### config.mk
export PLATFORM = ihp-sg13g2
export DESIGN_NAME = crc9_lfsr_serial
export DESIGN_NICKNAME = d
export VERILOG_FILES = /design/src/rtl/crc9_pkg.sv /design/src/rtl/crc9_lfsr_serial.sv
export SDC_FILE = /design/constraint.sdc
export NUM_CORES = 1
export LEC_CHECK = 0
export BUFFER_PORTS_ARGS = -buffer_cell sg13g2_buf_2
export CORE_AREA = 18 18 81 84
export CTS_BUF_LIST = sg13g2_buf_4
export CTS_CLUSTER_SIZE = 4
export DETAILED_ROUTE_END_ITERATION = 12
export DIE_AREA = 0 0 99 102
export GPL_TIMING_DRIVEN = 1
export SLEW_MARGIN = 10
export SYNTH_ARGS = -nofsm -noshare
export SYNTH_HDL_FRONTEND = slang
export SYNTH_SLANG_ARGS = --single-unit
### constraint.sdc
create_clock -name clk -period 0.8 [get_ports clk]
set_input_delay 0.12 -clock clk [delete_from_list [all_inputs] [get_ports clk]]
set_output_delay 0.12 -clock clk [all_outputs]
set_load 0.005 [all_outputs]
### src/rtl/crc9_pkg.sv
// Shared constants and state encoding for the serial CRC-9 checker/encoder family.
package crc9_pkg;

  localparam int DATA_W  = 10;
  localparam int CRC_W   = 9;
  localparam int FRAME_W = DATA_W + CRC_W;
  localparam int CNT_W   = 4;

  // G(y) = 1 + y + y^8 + y^9 with the y^9 term implied by the shift-out.
  localparam logic [CRC_W-1:0] POLY = 9'h103;

  typedef enum logic [1:0] {
    S_IDLE = 2'd0,
    S_DATA = 2'd1,
    S_CRC  = 2'd2,
    S_DONE = 2'd3
  } state_t;

endpackage

### src/rtl/crc9_lfsr_serial.sv
// Serial Galois LFSR for CRC-9, one message bit per enabled cycle, MSB first.
// Clear takes priority over enable. Holds its value when not enabled, so the
// register itself is the remainder once a message has been fed in.
module crc9_lfsr_serial
  import crc9_pkg::*;
(
  input  logic             clk,
  input  logic             rst_n,
  input  logic             i_clr,
  input  logic             i_en,
  input  logic             i_bit,
  output logic [CRC_W-1:0] o_rem
);

  logic [CRC_W-1:0] r_lfsr;
  logic             w_fb;
  logic [CRC_W-1:0] w_lfsr_next;

  // Feedback: incoming bit xor the bit falling out of the top.
  always_comb begin
    w_fb        = i_bit ^ r_lfsr[CRC_W-1];
    w_lfsr_next = {r_lfsr[CRC_W-2:0], 1'b0} ^ (w_fb ? POLY : '0);
  end

  // Remainder register: clear, step on an accepted bit, otherwise hold.
  always_ff @(posedge clk or negedge rst_n) begin
    if (!rst_n) begin
      r_lfsr <= '0;
    end else if (i_clr) begin
      r_lfsr <= '0;
    end else if (i_en) begin
      r_lfsr <= w_lfsr_next;
    end
  end

  assign o_rem = r_lfsr;

endmodule

# After elaboration in Yosys (flattened, before gate mapping)
# Cells that the tools add are included.
[word_totals]
reg_bits = 9
inputBits = 5
output_inout_bits = 9
wordCells = 7
[op_classes]
n_mux = 3
bitwise_logic = 2
reduce_logical = 1
[ops]
columns = ["op", "n"]
rows = [
  ["$mux 9", 3],
  ["$xor 9x9->9", 1],
  ["$reduce_bool 2->1", 1],
  ["$xor 1x1->1", 1],
]

# Longest topological paths before layout
[logic_depth]
ltp_word = 5
depth_mapped = 4
depth_no_buf = 3

# Least setup slack after synthesis
# Ideal clock, no wire load.
[synth_timing]
kind = "reg2reg"
startpoint = "register r_lfsr[8], in the netlist o_rem[8]"
endpoint = "register r_lfsr[1], in the netlist o_rem[1]"
setup_time_ns = 0.120
t_arrival_ns = 0.500
required_time_ns = 0.680
slack_ns = 0.180
stages_incl_launch_ff = 4
n_path_buf = 0
synth_period_minus_slack_ns = 0.620
cell_sequence = "dfrbpq_1 xor2_1 or4_1 nand3_1"
[synth_between]
elab_chain_len = 5
[synth_lines]
columns = ["element", "line_no", "source"]
rows = [
  ["start: declaration", "crc9_lfsr_serial.sv:15", "logic [CRC_W-1:0] r_lfsr;"],
  ["start signal: assignment", "crc9_lfsr_serial.sv:32", "r_lfsr <= w_lfsr_next;"],
  ["$xor 1x1->1", "crc9_lfsr_serial.sv:21", "w_fb = i_bit ^ r_lfsr[CRC_W-1];"],
  ["$mux 9", "crc9_lfsr_serial.sv:22", "w_lfsr_next = {r_lfsr[CRC_W-2:0], 1'b0} ^ (w_fb ? POLY : '0);"],
  ["$xor 9x9->9", "crc9_lfsr_serial.sv:22", ""],
  ["$mux 9", "crc9_lfsr_serial.sv:31", "end else if (i_en) begin"],
  ["$mux 9", "crc9_lfsr_serial.sv:29", "end else if (i_clr) begin"],
]
# Every way passes these cells. The select of a mux whose other input is x is not followed.
# A chain may end at the register's enable or synchronous reset.

# Worst setup path in the final report
# Ends and elaborated chain as after synthesis.

==> summary.txt <==
Outcome
  – Status: complete, no violations

Cells and area
  – Fin area: around 950 µm²
  – Share of cells above drive strength 1: 0.266
  – ANT cells: 0
  – Most common cell after layout, fill and taps aside: buf_2
  – Number of flip-flops under the largest register name: 9
  – Non-filler cells, final: 64
  – Commonest non-fill, non-tap cells in the layout: buf_2, nand2_1, dfrbpq_1
  – Number of fill cells: roughly 290
  – P&R area growth vs syn: 17.5%
  – Post-layout util: 0.237
  – Final nets: 70

Detailed routing
  – Pre-antenna DRT Iters: 4
  – Via-per-instance ratio: between 5 and 6
  – Routed WL: about 1500 µm
  – Metal4 WL: approximately 18 µm
  – DRT antenna net count: 0
  – Vias post-DR: 350
  – DRC Markers: 0
  – DR WL/cell: between 20 and 25 µm
  – 1st-iter DRT viols: 16
  – Metal2 WL: about 840 µm
  – Metal3 WL: 592 µm

Clocking
  – Clock Tree Root: buf_4
  – Reg clk slew, reported paths: 0.04 ns
  – Post-CTS Resized: 0
  – # Post-CTS Setup Buffers: 0
  – Sink Count: 9
  – Total CTS buffers: 3
  – Htree depth: 1
  – Cts hold-fix bufs: 0
  – Max Buffers Root-to-Sink: 2
  – TritonCTS clock tree: built
  – Latest clock arrival within the worst-skew pair: about 0.17 ns

Timing
  – Unrepaired setup endpoints after global routing: no
  – Post-layout min period: 0.660 ns
  – Skew final: ~0.0027 ns
  – Fin Setup TNS: 0 ns
  – Max-fanout violation count: 0
  – Worst Max-Slew Pin Slew: 0.116 ns
  – Slew margin rel.: 0.954
  – Slew Viols, Final: 0
  – Fmax achieved: 1.51 GHz
  – Fin crit share: 0.825
  – Final hold violation count: 0
  – Final setup fails: 0

Critical path
  – Max incr delay on CP: 0.21 ns
  – CP Cell Sequence: xor2_1 -> or4_1 -> nand3_1
  – Cell at the slowest stage of the critical path: dfrbpq_1
  – CP Class: reg2reg
  – Critical path startpoint: o_rem[8]
  – CP Capture Type: register
  – CP Launch Type: register
  – Reg-to-reg startpoint: o_rem[8]
  – Crit path max fanout: 4
  – Critical Path RT: approximately 0.85 ns
  – Worst path arrival time: just over 0.7 ns

Global routing
  – Initial antenna violation count: 0
  – Total overflow reported by the global router: 0
  – Pin count of the biggest net entering global routing: 9
  – Vias in the first global route: 372
  – Total Routing Usage GR: 0.0250
  – First-pass GRT wire length: 2430 µm

Power
  – Max VDD drop: 7.58 mV
  – Leakage: just under 0.2 µW
  – Power per cell area: about 1000 nW/µm²

Floorplan
  – Die Span X: between 90 and 100 µm
  – Num rows: 17
  – Die area: 10100 µm²
  – Num tapcells: 0
  – I/O pins: 14
  – Die height: slightly above 100 µm
  – Core region area: 4010 µm²
  – Initial core utilization: 0.201

Yosys
  – Synth top area share: 0.546
  – Synth unique cells: 16
  – Syn avg cell area: roughly 18 µm²
  – Post-Syn Area: just over 800 µm²
  – Syn Nets: 50
  – Post-synth top area cell: dfrbpq_1
  – Yosys warnings: 1
  – Seq/Total Area, Yosys: 0.546
  – FF+latch count, synth: 9
  – Synth Instances: 45
  – Top cells by area, synth: dfrbpq_1, nand2_1, a21oi_1

Min path
  – HP Start: i_clr
  – HP Class: in2reg

Flow run
  – Max_cap viols: 0

Place
  – Placed cell count: 60
  – HPWL after DPL: 1180 µm
  – RePlAce Congestion: between 0.4 and 0.5
  – PortBufs: 13
  – Cell Area, Placed: 900 µm²
path summary, 6_finish.rpt:
path	to	slack (ns)	cells after the start
setup / recovery	o_rem[1]	0.14	3
hold / removal	o_rem[7]	0.12	2
setup reg to reg	o_rem[1]	0.14	3
hold reg to reg	o_rem[3]	0.31	2
max in group asynchronous	o_rem[8]	0.47	2
min in group asynchronous	o_rem[0]	0.18	1
logic make-up (layout without fill, tap and decap cells):
logic type | count (synthesis) | count (layout) | share of synthesized area
flops | 9 | 9 | 0.546
mux | 1 | 1 | 0.0225
xor+xnor | 2 | 2 | 0.0360
simple gates | 23 | 23 | 0.231
compound gates | 6 | 6 | 0.0674
buf+inv | 4 | 23 | 0.0966
critical path, delay by kind of cell (launching register included):
kind                      cells  cell delay, ns
DFF                           1            0.21
and+or+nand+nor               2            0.17
xor gates and xnor gates      1            0.16
power breakdown:
| group | internal [µW] | switching [µW] | total, µW |
|---|---|---|---|
| clock | 141 | 107 | 248 |
| sequential | 628 | 8.58 | 636 |
| combinational | 31.3 | 34.4 | 65.7 |
| total | 800 | 150 | 950 |
synthesized netlist by cell type (all sizes together):
| cell type | n |
|---|---|
| nand2 | 12 |
| dfrbpq | 9 |
| a21oi | 6 |
| nor2 | 5 |
| buf | 2 |
| inv | 2 |
| nand3 | 2 |
| mux2 | 1 |
| nand3b | 1 |
| nor2b | 1 |
| nor3 | 1 |
| or4 | 1 |
| xnor2 | 1 |
| xor2 | 1 |
area by class of cell:
cell class              instances  area, µm²  area share
inverters                       2       23.6      0.0249
clock inverters                 1       5.44     0.00574
multi-input cells              32        288       0.304
repair buffers                 17        147       0.155
flip-flops and latches          9        441       0.465
clock buffers                   3       43.5      0.0459
layer usage:
| metal | vias to the layer above | share of wire | GRT usage |
|---|---|---|---|
| Metal5 | - | 0 | 0 |
| Metal4 | 0 | 0.012 | 0 |
| Metal3 | 6 | 0.41 | 0.0338 |
| Metal2 | 152 | 0.58 | 0.0701 |
| Metal1 | 192 | - | - |
per-stage QoR:
| stage | power, µW | setup slack [ns] | hold WS, ns |
|---|---|---|---|
| 2_1_floorplan | 685 | 0.180 | 0.217 |
| 3_3_place_gp | 711 | 0.140 | 0.299 |
| 3_5_place_dp | 711 | 0.149 | 0.299 |
| 4_1_cts | 962 | 0.139 | 0.116 |
| 5_1_grt | 993 | 0.0745 | 0.130 |
| 6_report | 950 | 0.140 | 0.116 |
Power figures use the tool's default switching activity.
